<file path="src/rtl/spram_word_ctrl.sv">
// Word-wide front end for a pair of SB_SPRAM256KA arrays (lo = bits 15:0, hi = bits 31:16).
// Handles valid/ready requests, byte-to-nibble mask expansion, 1-cycle read return and sleep/wake.
//
//   state   | meaning
//   --------+--------------------------------------------------------------
//   S_WAKE  | arrays out of SLEEP, waiting WAKE_CYCLES before accepting
//   S_RUN   | requests accepted while sleep_req is low
//   S_SLEEP | arrays held in SLEEP, sleep_ack high
module spram_word_ctrl #(
  parameter int WAKE_CYCLES = 4
) (
  input  logic        clk,
  input  logic        rst,
  input  logic        req_valid,
  output logic        req_ready,
  input  logic        req_we,
  input  logic [13:0] req_addr,
  input  logic [31:0] req_wdata,
  input  logic [3:0]  req_be,
  output logic        rsp_valid,
  output logic [31:0] rsp_rdata,
  input  logic        sleep_req,
  output logic        sleep_ack,
  output logic [13:0] ram_addr,
  output logic [31:0] ram_din,
  output logic [3:0]  ram_mask_lo,
  output logic [3:0]  ram_mask_hi,
  output logic        ram_wren,
  output logic        ram_cs,
  output logic        ram_sleep,
  output logic        ram_standby,
  output logic        ram_poweroff,
  input  logic [31:0] ram_dout
);

  localparam int CW = (WAKE_CYCLES > 1) ? $clog2(WAKE_CYCLES) : 1;
  localparam logic [CW-1:0] WAKE_LAST = CW'(WAKE_CYCLES - 1);

  typedef enum logic [1:0] {
    S_WAKE  = 2'd0,
    S_RUN   = 2'd1,
    S_SLEEP = 2'd2
  } state_t;

  state_t        state;
  state_t        state_nxt;
  logic [CW-1:0] wake_cnt;
  logic          wake_done;
  logic          rd_pend;
  logic          accept;

  assign wake_done = (wake_cnt == WAKE_LAST);

  always_ff @(posedge clk or posedge rst) begin
    if (rst) begin
      state <= S_WAKE;
    end else begin
      state <= state_nxt;
    end
  end

  // Counter only runs in WAKE; any other state leaves it cleared for the next wake.
  always_ff @(posedge clk or posedge rst) begin
    if (rst) begin
      wake_cnt <= '0;
    end else if (state == S_WAKE && !wake_done) begin
      wake_cnt <= wake_cnt + 1'b1;
    end else begin
      wake_cnt <= '0;
    end
  end

  always_ff @(posedge clk or posedge rst) begin
    if (rst) begin
      rd_pend <= 1'b0;
    end else begin
      rd_pend <= accept && !req_we;
    end
  end

  always_comb begin
    state_nxt = state;
    case (state)
      S_WAKE: begin
        if (wake_done) begin
          state_nxt = sleep_req ? S_SLEEP : S_RUN;
        end
      end
      S_RUN: begin
        // Hold off SLEEP until an outstanding read has returned its data.
        if (sleep_req && !rd_pend) begin
          state_nxt = S_SLEEP;
        end
      end
      S_SLEEP: begin
        if (!sleep_req) begin
          state_nxt = S_WAKE;
        end
      end
      default: state_nxt = S_WAKE;
    endcase
  end

  always_comb begin
    req_ready = 1'b0;
    sleep_ack = 1'b0;
    ram_sleep = 1'b0;
    case (state)
      S_RUN:   req_ready = !sleep_req;
      S_SLEEP: begin
        sleep_ack = 1'b1;
        ram_sleep = 1'b1;
      end
      default: ;
    endcase
  end

  assign accept = req_valid && req_ready;

  // Each byte enable covers two nibbles of the half-word array holding that byte.
  always_comb begin
    ram_cs      = accept;
    ram_wren    = accept && req_we;
    ram_addr    = req_addr;
    ram_din     = req_wdata;
    ram_mask_lo = 4'b0000;
    ram_mask_hi = 4'b0000;
    if (accept && req_we) begin
      ram_mask_lo = {req_be[1], req_be[1], req_be[0], req_be[0]};
      ram_mask_hi = {req_be[3], req_be[3], req_be[2], req_be[2]};
    end
  end

  assign rsp_valid    = rd_pend;
  assign rsp_rdata    = ram_dout;
  assign ram_standby  = 1'b0;
  assign ram_poweroff = 1'b1;

endmodule
</file>
<file path="config.mk">
export PLATFORM = asap7
export DESIGN_NAME = spram_word_ctrl
export DESIGN_NICKNAME = d
export VERILOG_FILES = /design/src/rtl/spram_word_ctrl.sv
export SDC_FILE = /design/constraint.sdc
export NUM_CORES = 1
export LEC_CHECK = 0
export ABC_CLOCK_PERIOD_IN_PS = 400
export BUFFER_PORTS_ARGS = -buffer_cell BUFx2_ASAP7_75t_R
export CORE_MARGIN = 1.2
export CORE_UTILIZATION = 25
export CORNER = TC
export CTS_CLUSTER_SIZE = 24
export DETAILED_ROUTE_END_ITERATION = 10
export PLACE_DENSITY = 0.81
export SYNTH_ARGS = -nofsm -noshare
export SYNTH_HDL_FRONTEND = slang
export SYNTH_SLANG_ARGS = --single-unit
</file>
<file path="constraint.sdc">
# times in ps, capacitances in fF
create_clock -name clk -period 400 [get_ports clk]
set_clock_uncertainty 15 [all_clocks]
set_input_delay 40 -clock clk [delete_from_list [all_inputs] [get_ports clk]]
set_output_delay 40 -clock clk [all_outputs]
set_load 1 [all_outputs]
</file>
After elaboration in Yosys (flattened, before gate mapping). Cells that the tools add are included.

Register bits after elaboration: 5. Bits of input ports: 87. Logic and storage cells: 31. Output and inout bits: 94.

Multiplexer cells: 10. Eq/ne operators: 6. Add/subtract/negate cells: 1. Reductions and logical operators: 11.

Operators with widths (count): two-way mux 2 bit (5); two-way mux 4 bit (2); inequality test 2 bit, second input constant (3); case mux 2 bit (3 select lines) (1); logical AND 1 bit (5); == test 2 bit, second input constant (2); logical NOT 1 bit (4); AND reduction 3 bit (1); adder 2 x 1 -> 2 bit, second input constant (1); == test 2 x 1 -> 1 bit, second input constant (1); logical NOT 2 bit (1); two-way mux 1 bit (2).

Logic depth before layout (Yosys ltp). Gate-level depths: netlist of the first run.

Word-level depth: 5. Gate-level depth with buffers: 4. Depth with buffers taken out: 3.

Worst setup path before layout of the first run. No wires, ideal clock.

Kind: reg2out. From: register state[0]. To: output port ram_mask_hi[1]. Path slack: 165.8 ps. Data required time: 345.0 ps. Stages on the path, launching flop included: 5. Arrival time: 179.2 ps. Path buffers: 1. Cells stage by stage: DFFASRHQNx1 INVx3 AND5x2 AND2x2 BUFx2.

Longest elaborated chain between the ends: 5.

Ends and longest elaborated chain: from (decl) (RTL line 45) `state_t state;`; from (signal assigned) (RTL line 58) `state <= state_nxt;`; == test 2 x 1 -> 1 bit (RTL line 108) `case (state)`; two-way mux 1 bit (RTL line 108); logical AND 1 bit (RTL line 118) `assign accept = req_valid && req_ready;`; logical AND 1 bit; named net ram_wren (RTL line 28) `output logic ram_wren,`; two-way mux 4 bit (RTL line 128) `if (accept && req_we) begin`; to (decl) (RTL line 27) `output logic [3:0] ram_mask_hi,`.

The timed path passes the listed nets, and every way through them passes these cells.

Final worst setup path of the first run.
From: register state[0]. To: output port ram_mask_hi[3].

Longest elaborated chain between the ends: 5.

Ends and longest elaborated chain (RTL line): == test 2 x 1 -> 1 bit (108); two-way mux 1 bit (108); logical AND 1 bit (118); logical AND 1 bit (128); two-way mux 4 bit (128).

No other way between the ends.

==> results.tsv, run 1 <==
metric	value	unit
status	finished, final reports clean	
RSZ-0062 raised after global routing	no	
antenna-violating nets left	0	
Worst Path Arrival	225	ps
final setup fails	0	
Rel. slew slack	79.7	%
fraction of registers with async set/reset	100	%
Ports	181	
Crit path max-delay family	flip-flops	
Die Wd	8.91	µm
Final GP Congestion	0.500	
Pleak	0.00582	µW
GRT Total Usage	3.02	%
Hold Crit Class	input port to flip-flop	
Worst-Skew Late Latency	35	ps
leading area contributor after synthesis	BUFx2	
placed cell areas	7.48	µm²
max-cap viol count	0	
core footprint	39.9	µm²
post-synth cell types	18	
first-pass GRT wire length	288	µm
cell count after placement	105	
area of the die	79.4	µm²
synth top area cells	BUFx2 (58%), DFFASRHQNx1 (18%), AND2x2 (5.0%)	
Slew Limit Fails	0	
largest net degree at the start of global routing	8	
adder-cell area share of the yosys netlist	0	%
CTS clk-pin slew, worst paths	11	ps
Vias	543	
top-area cell type share of the netlist area	58.5	%
filler-free cell count of the finished design	110	
xor and xnor area share after synthesis	1.51	%
GR Util M3	3.18	%
combinational family with the most area after synthesis	buffers and inverters	
worst ir drop on vdd	0.00174	V
Slowest-stage cell, CP	DFFASRHQNx1	
Avg Synthesized Cell Area	0.0898	µm²
CTS tree	done	
Vert. Die Dim	8.91	µm
final wirelength	206	µm
compound-cell area share of the yosys netlist	3.03	%
Main synth FF type	DFFASRHQNx1	
M2 Track Usage GR	3.55	%
DR WL/cell	1.87	µm
via/cell ratio	4.94	
CP Max Fanout	6	
simple-gate portion of the synthesized area	14.7	%
row count	23	
area of the mapped netlist	10.6	µm²
post-synthesis sequential area ratio	17.9	%
Worst Tran Pin Value	65.0	ps
CTS Buffer Depth	2	
CP peak stage delay	79	ps
Post-CTS Repair Setup Buffers	0	
Seq cells post-synth	5	
layout cell share with drive strength beyond 1	60.9	%
sum of negative setup slack	0	ps
Final Power	77.2	µW
final net count	152	
Power Density	9840	nW/µm²
GR peak layer	M5	
gr ovfl total	0	
most common cell in the synthesized netlist	BUFx2	
CP Capture Type	output port	
Yosys warnings	1	
Bufs and invs on worst path	2	
max frequency	3570	MHz
crit share post-route	70.1	%
Cells after Synth	118	
crit-path cells	INVx3 > AND5x2 > AND2x2 > BUFx2	
CTS root buf	BUFx2	
crit path time final	280	ps
HPWL Detailed	180	µm
Remaining DRCs	0	
Fin. Hold Viols	0	
Antenna diodes	0	
CTS Sinks	5	
number of DRC markers in iteration 0	6	
H-tree Lvls	1	
critical path data required time	345	ps
Post-CTS Resized	0	
vias in the first global route	587	
Num CTS Buffers	3	
top cells by count, synth	BUFx2 (85), AND2x2 (6), DFFASRHQNx1 (5), INVx1 (5), AND3x1 (4)	
critical path class	flip-flop to output port	
Layout Cell Area excl Fill	7.84	µm²
initial cell density of the core	26.6	%
M4 Usage GRT	2.71	%
crit start category	flip-flop	
Area Overhead vs Synth	-26.0	%
# port buffers	22	
Initial DRT Pass Iterations	2	
-- routing by layer --
layer | wire, µm | vias up
M1 | - | 158
M2 | 43 | 180
M3 | 48 | 53
M4 | 47 | 108
M5 | 49 | 44
M6 | 16 | 0
M7 | 0 | -
-- timing repair --
action                                  4_1_cts  5_1_grt
endpoints found under the setup margin        0        0
endpoints found under the hold margin         5        0
hold buffers                                  1        0
-- where the power goes --
part	internal [µW]	total [µW]	switching [µW]	leakage, µW
clock network	9.98	15.6	5.66	0.000273
registers	21.0	29.7	8.74	0.000791
logic	19.6	31.8	12.2	0.00476
-- worst reg2reg max path, stage by stage, from the launching register on --
cell,delay (ps)
DFFASRHQNx1,79
INVx3,18
AND3x2,34
AND3x1,26
-- per-stage QoR --
stage / hold slack [ps] / utilization, % / setup slack (ps)
after detailed placement: 33.3 / 18.7 / 158
after floorplan: 14.5 / - / 166
after CTS: 10.4 / 19.7 / 119
after global routing: 10.2 / 19.7 / 111
after global placement: 32.8 / 18.7 / 163
final: 10.4 / 19.7 / 120
-- state kept, by name (all words and copies together), names as in the netlist --
signal and flops:
rsp_valid 1, state 2, wake_cnt 2
-- cell type report --
cell class	instances	area (µm²)
clock buffers	4	0.292
fillers	186	32.1
inverters	6	0.292
multi-input cells	19	2.04
flip-flops and latches	5	1.90
well taps	46	1.34
tie cells	7	0.306
repair buffers	23	1.68
-- kinds of logic after synthesis --
group	Yosys count
XOR/XNOR	1
other	2
buffers and inverters	92
AND/OR/NAND/NOR	15
AO/OA/AOI/OAI	3
flip-flops	5
-- final timing paths --
check                                            from                    end  slack (ps)  depth (start not counted)
worst max-delay path             state[0]$_DFFE_PP0P_         ram_mask_hi[3]         120                          4
worst min-delay path                        req_valid    rsp_valid$_DFF_PP0_          10                          2
worst max register to register   state[0]$_DFFE_PP0P_    rsp_valid$_DFF_PP0_         211                          3
worst min register to register  wake_cnt[0]$_DFF_PP0_  wake_cnt[0]$_DFF_PP0_          62                          1
max in group asynchronous                         rst   state[1]$_DFFE_PP0P_         346                          3
min in group asynchronous                         rst  wake_cnt[0]$_DFF_PP0_          12                          3
-- cell usage in the layout (no fill, tap or decap) --
| cell | instances |
|---|---|
| TIELOx1 | 1 |
| AOI21x1 | 1 |
| OR2x2 | 1 |
| AO21x1 | 1 |
| AND2x2 | 6 |
| AND5x2 | 1 |
| AND3x2 | 1 |
| DFFASRHQNx1 | 5 |
| XOR2x2 | 1 |
| AND3x1 | 4 |
| OAI21x1 | 1 |
| OR3x1 | 1 |
| TIEHIx1 | 6 |
| AND4x2 | 1 |
| BUFx2 | 27 |
| INVx3 | 1 |
| INVx1 | 5 |
Power figures use the tool's default switching activity.
==> run 2, diff against run 1 <==
==> config.mk (replaced) <==
export PLATFORM = asap7
export DESIGN_NAME = spram_word_ctrl
export DESIGN_NICKNAME = d
export VERILOG_FILES = /design/src/rtl/spram_word_ctrl.sv
export SDC_FILE = /design/constraint.sdc
export NUM_CORES = 1
export LEC_CHECK = 0
export ABC_CLOCK_PERIOD_IN_PS = 250
export BUFFER_PORTS_ARGS = -buffer_cell BUFx2_ASAP7_75t_R
export CORE_MARGIN = 1.2
export CORE_UTILIZATION = 23
export CORNER = TC
export CTS_CLUSTER_SIZE = 24
export DETAILED_ROUTE_END_ITERATION = 10
export PLACE_DENSITY = 0.78
export SYNTH_ARGS = -nofsm -noshare
export SYNTH_HDL_FRONTEND = slang
export SYNTH_SLANG_ARGS = --single-unit
==> constraint.sdc (replaced) <==
# times in ps, capacitances in fF
create_clock -name clk -period 250 [get_ports clk]
set_clock_uncertainty 15 [all_clocks]
set_input_delay 25 -clock clk [delete_from_list [all_inputs] [get_ports clk]]
set_output_delay 25 -clock clk [all_outputs]
set_load 1 [all_outputs]
==> run 2 against run 1 <==
Effect of this change: combinational power up 100%; cell area up 6.9%; first-iteration DRC count up 33%; clock power up 59%; non-clock buffer count up 6; sequential share of layout area down 1.6 points; critical endpoint is now ram_mask_lo[0]; largest power group unchanged.
==> results.tsv, run 2 (synthesis gave the netlist of run 1 again) <==
metric	value	unit
status	finished, final reports clean	
row count	24	
reg-to-reg startpoint	state[1]$_DFFE_PP0P_	
Vias	570	
CP Max Fanout	5	
RSZ-0062 raised after global routing	yes	
layout cell share with drive strength beyond 1	64.3	%
Vert. Die Dim	9.19	µm
critical path data required time	210	ps
Area Overhead vs Synth	-20.9	%
Hold Crit Class	input port to flip-flop	
initial cell density of the core	24.4	%
worst ir drop on vdd	0.00217	V
max-cap viol count	0	
Slowest-stage cell, CP	DFFASRHQNx1	
reg2reg path depth	5	
GRT Total Usage	2.66	%
Bufs and invs on worst path	2	
Rel. slew slack	86.3	%
Worst Path Arrival	203	ps
DR WL/cell	1.62	µm
most frequent cells in the layout	BUFx2 (30), AND2x2 (6), TIEHIx1 (6)	
# port buffers	22	
Crit path max-delay family	flip-flops	
Final WS setup	7.17	ps
Fin. Hold Viols	0	
number of DRC markers in iteration 0	8	
largest net degree at the start of global routing	6	
critical path class	flip-flop to output port	
H-tree Lvls	1	
Place WS	37.8	ps
crit share post-route	97.1	%
area of the die	84.4	µm²
sum of negative setup slack	0	ps
CP peak stage delay	67	ps
crit start category	flip-flop	
Initial DRT Pass Iterations	2	
r2r setup slk	48	ps
Num CTS Buffers	3	
final wirelength	191	µm
max frequency	4120	MHz
WHS	10.1	ps
Worst-Skew Late Latency	35	ps
r2r endpoint	state[1]$_DFFE_PP0P_	
CTS Sinks	5	
Remaining DRCs	0	
# fillers	207	
Layout Cell Area excl Fill	8.38	µm²
most common cell after layout, fill and taps aside	BUFx2	
first-pass GRT wire length	276	µm
final setup fails	0	
via/cell ratio	4.83	
Final Power	133	µW
Slew Limit Fails	0	
gr ovfl total	0	
hold path startpoint	sleep_req	
Pleak	0.00656	µW
CTS Buffer Depth	2	
CTS root buf	BUFx2	
antenna-violating nets left	0	
Antenna diodes	0	
CTS clk-pin slew, worst paths	11	ps
crit path time final	243	ps
Ports	181	
final net count	158	
Final GP Congestion	0.481	
CP Capture Type	output port	
CTS tree	done	
Power Density	15900	nW/µm²
vias in the first global route	598	
WHS Path Cells	3	
crit-path cells	INVx3 > AND5x2 > AND2x2 > BUFx2	
HPWL Detailed	155	µm
Post-CTS Resized	0	
core footprint	43.4	µm²
Die Wd	9.19	µm
placed cell areas	7.63	µm²
Worst Hold End	state[0]$_DFFE_PP0P_	
Worst Tran Pin Value	43.9	ps
run 2: worst register-to-register path, stage delays in order (launching register included):
cell         delay (ps)
DFFASRHQNx1          68
BUFx3                28
BUFx3                21
OAI21x1               9
AND3x1               26
OR2x2                19
run 2: per-layer routing:
metal	up-vias	track usage (%)	routed length, µm
M7	-	0	0
M6	0	3.63	20
M5	50	3.61	43
M4	120	2.00	36
M3	45	2.84	50
M2	185	3.32	41
M1	170	-	-
run 2: worst max path at each step:
stage / start / to / slack, ps / depth (start not counted)
after detailed placement: state[1]$_DFFE_PP0P_ / ram_mask_lo[1] / 38 / 3
after CTS: state[0]$_DFFE_PP0P_ / ram_mask_lo[1] / 1 / 4
final: state[0]$_DFFE_PP0P_ / ram_mask_lo[0] / 7 / 4
after global routing: state[0]$_DFFE_PP0P_ / ram_mask_hi[1] / -0.8 / 4
after global placement: state[1]$_DFFE_PP0P_ / ram_mask_lo[0] / 41 / 3
after floorplan: state[0]$_DFFE_PP0P_ / ram_mask_hi[1] / 31 / 4
run 2: through the flow:
step / instances / util, %
3_3_place_gp: 108 / 17.6
2_1_floorplan: 123 / -
4_1_cts: 118 / 19.3
6_report: 118 / 19.3
5_1_grt: 118 / 19.3
3_5_place_dp: 108 / 17.6
run 2: cell type report:
type,instances,area [µm²],share of cell area (%)
Timing Repair Buffer,29,2.16,25.7
Multi-Input combinational cell,19,2.04,24.3
Sequential cell,5,1.90,22.6
Tap cell,48,1.40,16.7
Tie cell,7,0.306,3.65
Clock buffer,4,0.292,3.48
Inverter,6,0.292,3.48
run 2: repair_timing:
action	in CTS	in global routing
hold buffers	4	0
pin swaps	0	1
endpoints found under the hold margin	6	0
setup buffers	2	0
endpoints found under the setup margin	8	8
run 2: where the power goes:
part	switching, µW	internal [µW]
clock	8.86	16.0
combinational	26.0	38.9
sequential	9.77	33.6
total	44.6	88.4
==> run 3, diff against run 2 <==
==> config.mk (replaced) <==
export PLATFORM = asap7
export DESIGN_NAME = spram_word_ctrl
export DESIGN_NICKNAME = d
export VERILOG_FILES = /design/src/rtl/spram_word_ctrl.sv
export SDC_FILE = /design/constraint.sdc
export NUM_CORES = 1
export LEC_CHECK = 0
export ABC_AREA = 1
export ABC_CLOCK_PERIOD_IN_PS = 250
export CORE_MARGIN = 1.2
export CORE_UTILIZATION = 25
export CORNER = TC
export CTS_CLUSTER_SIZE = 24
export DETAILED_ROUTE_END_ITERATION = 10
export DONT_BUFFER_PORTS = 1
export HOLD_SLACK_MARGIN = 15.0
export PLACE_DENSITY = 0.43
export SYNTH_ARGS = -nofsm -noshare
export SYNTH_HDL_FRONTEND = slang
export SYNTH_SLANG_ARGS = --single-unit
==> run 3 against run 2 <==
Effect of this change: sequential power up 10%; synthesized cell count up 2.5%; cell area down 7.3%; register-to-register slack worse by 11 ps; sequential share of layout area up 1.8 points; critical endpoint is now ram_mask_hi[3]; largest cell class is now multi-input combinational cells; highest routed layer unchanged.
==> results.tsv, run 3 <==
metric	value	unit
Fin. Hold Viols	0	
sum of negative setup slack	0	ps
Slew Limit Fails	0	
largest net degree at the start of global routing	8	
Remaining DRCs	0	
H-tree Lvls	1	
Cells after Synth	121	
row count	24	
r2r endpoint	rsp_valid$_DFF_PP0_	
Area Overhead vs Synth	-30.9	%
crit start category	flip-flop	
Hold Crit Class	input port to async pin	
top cells by count, synth	BUFx2 (85), INVx1 (6), DFFASRHQNx1 (5)	
Seq cells post-synth	5	
Worst Tran Pin Value	72.8	ps
via/cell ratio	5.65	
core footprint	43.0	µm²
synth top area cells	BUFx2 (55%), DFFASRHQNx1 (17%), AND4x2 (4.2%)	
Final GP Congestion	0.480	
Main synth FF type	DFFASRHQNx1	
Vias	588	
most common cell in the synthesized netlist	BUFx2	
first-pass GRT wire length	251	µm
filler-free cell count of the finished design	104	
CTS Sinks	5	
r2r setup slk	37	ps
register area	1.90	µm²
Initial DRT Pass Iterations	1	
gr ovfl total	0	
CTS root buf	BUFx2	
crit share post-route	95.5	%
worst ir drop on vdd	0.00198	V
CP Capture Type	output port	
Ports	181	
top-area cell type share of the netlist area	55.1	%
area of the mapped netlist	11.2	µm²
most frequent cells in the layout	BUFx2 (14), INVx1 (6), TIEHIx1 (6)	
post-synthesis sequential area ratio	16.9	%
area of the die	82.9	µm²
Pleak	0.00441	µW
critical path class	flip-flop to output port	
most common cell after layout, fill and taps aside	BUFx2	
Avg Synthesized Cell Area	0.0929	µm²
max frequency	4190	MHz
antenna-violating nets left	0	
RSZ-0062 raised after global routing	no	
status	finished, final reports clean	
Rel. slew slack	77.2	%
Antenna diodes	0	
reg2reg path depth	4	
Power Density	18700	nW/µm²
post-synth cell types	19	
vias in the first global route	508	
Worst Path Arrival	199	ps
critical path data required time	210	ps
Die Wd	9.11	µm
layout cell share with drive strength beyond 1	46.4	%
reg-to-reg startpoint	state[0]$_DFFE_PP0P_	
Vert. Die Dim	9.11	µm
final core occ	18.1	%
final wirelength	182	µm
Num CTS Buffers	3	
number of DRC markers in iteration 0	0	
leading area contributor after synthesis	BUFx2	
Yosys warnings	1	
CTS Buffer Depth	2	
max-cap viol count	0	
final net count	144	
Multi-input gate area	2.71	µm²
# port buffers	0	
# fillers	215	
initial cell density of the core	26.1	%
CTS tree	done	
HPWL Detailed	141	µm
CTS clk-pin slew, worst paths	12	ps
Worst-Skew Late Latency	35	ps
CP Max Fanout	7	
fraction of registers with async set/reset	100	%
final setup fails	0	
cell count after placement	89	
GRT Total Usage	2.54	%
DR WL/cell	1.75	µm
crit path time final	239	ps
==> run 3: cell types whose count changed after synthesis, sizes merged, moves of 2 or more <==
cell	before	now
AND4	1	4
NOR3	0	2
NAND2	0	4
NOR2	0	2
AND2	6	1
==> run 3: what timing repair did <==
| action | 4_1_cts | 5_1_grt |
|---|---|---|
| setup buffers | 1 | 0 |
| hold buffers | 10 | 0 |
| endpoints found under the setup margin | 8 | 0 |
| hold endpoints to repair | 8 | 0 |
| resized for setup | 0 | 0 |
==> run 3: cell type report <==
cell class                 instances  share of cell area (%)
tap                               48                    18.0
clock buffer                       4                    3.75
sequential                         5                    24.4
multi-input combinational         22                    34.9
tie                                7                    3.94
timing repair buffer              11                    10.5
inverter                           7                    4.50
==> run 3: through the flow <==
step / hold WS [ps] / total power (µW) / setup slack [ps] / instance area, µm²
after global placement: 1.75 / 113 / 41.2 / 6.66
after global routing: 25.7 / 152 / 7.11 / 7.77
after detailed placement: 2.50 / 115 / 38.2 / 6.66
after floorplan: -0.493 / 135 / 30.8 / 11.5
final: 25.3 / 145 / 11.4 / 7.77
after CTS: 24.6 / 146 / 11.3 / 7.77
==> run 3: worst max-delay path by stage <==
stage | from | to | slack, ps | depth (start not counted)
floorplan | state[1]$_DFFE_PP0P_ | ram_mask_hi[1] | 31 | 4
detailed placement | state[1]$_DFFE_PP0P_ | ram_mask_lo[2] | 38 | 3
finish | state[0]$_DFFE_PP0P_ | ram_mask_hi[3] | 11 | 2
CTS | state[0]$_DFFE_PP0P_ | ram_mask_lo[2] | 11 | 2
global route | state[0]$_DFFE_PP0P_ | ram_mask_lo[2] | 7 | 2
global placement | state[1]$_DFFE_PP0P_ | ram_mask_lo[2] | 41 | 3
==> run 3: cells by family (layout without fill, tap and decap cells) <==
logic type	Yosys count	after routing	synth area share, %
simple gates	18	18	18.5
other cells	2	7	0.778
buf+inv	92	22	58.2
compound gates	4	4	5.58
flops	5	5	16.9
==> run 3: routing by layer <==
layer,routed length (µm),global-route usage [%],vias up
M1,-,-,150
M2,38,3.44,206
M3,71,4.18,74
M4,30,1.94,130
M5,35,2.39,28
M6,7,1.49,0
M7,0,0,-
==> run 3: worst max-delay path, stage by stage (launching register included) <==
cell and delay [ps]:
DFFASRHQNx1 86, NOR3x2 31, AND4x2 45
==> run 3: power breakdown <==
group	switching (µW)	internal, µW	total, µW	leakage, µW
Combinational	39.6	32.8	72.4	0.00334
Clock	9.24	16.0	25.2	0.000273
Sequential	13.3	34.5	47.8	0.000796
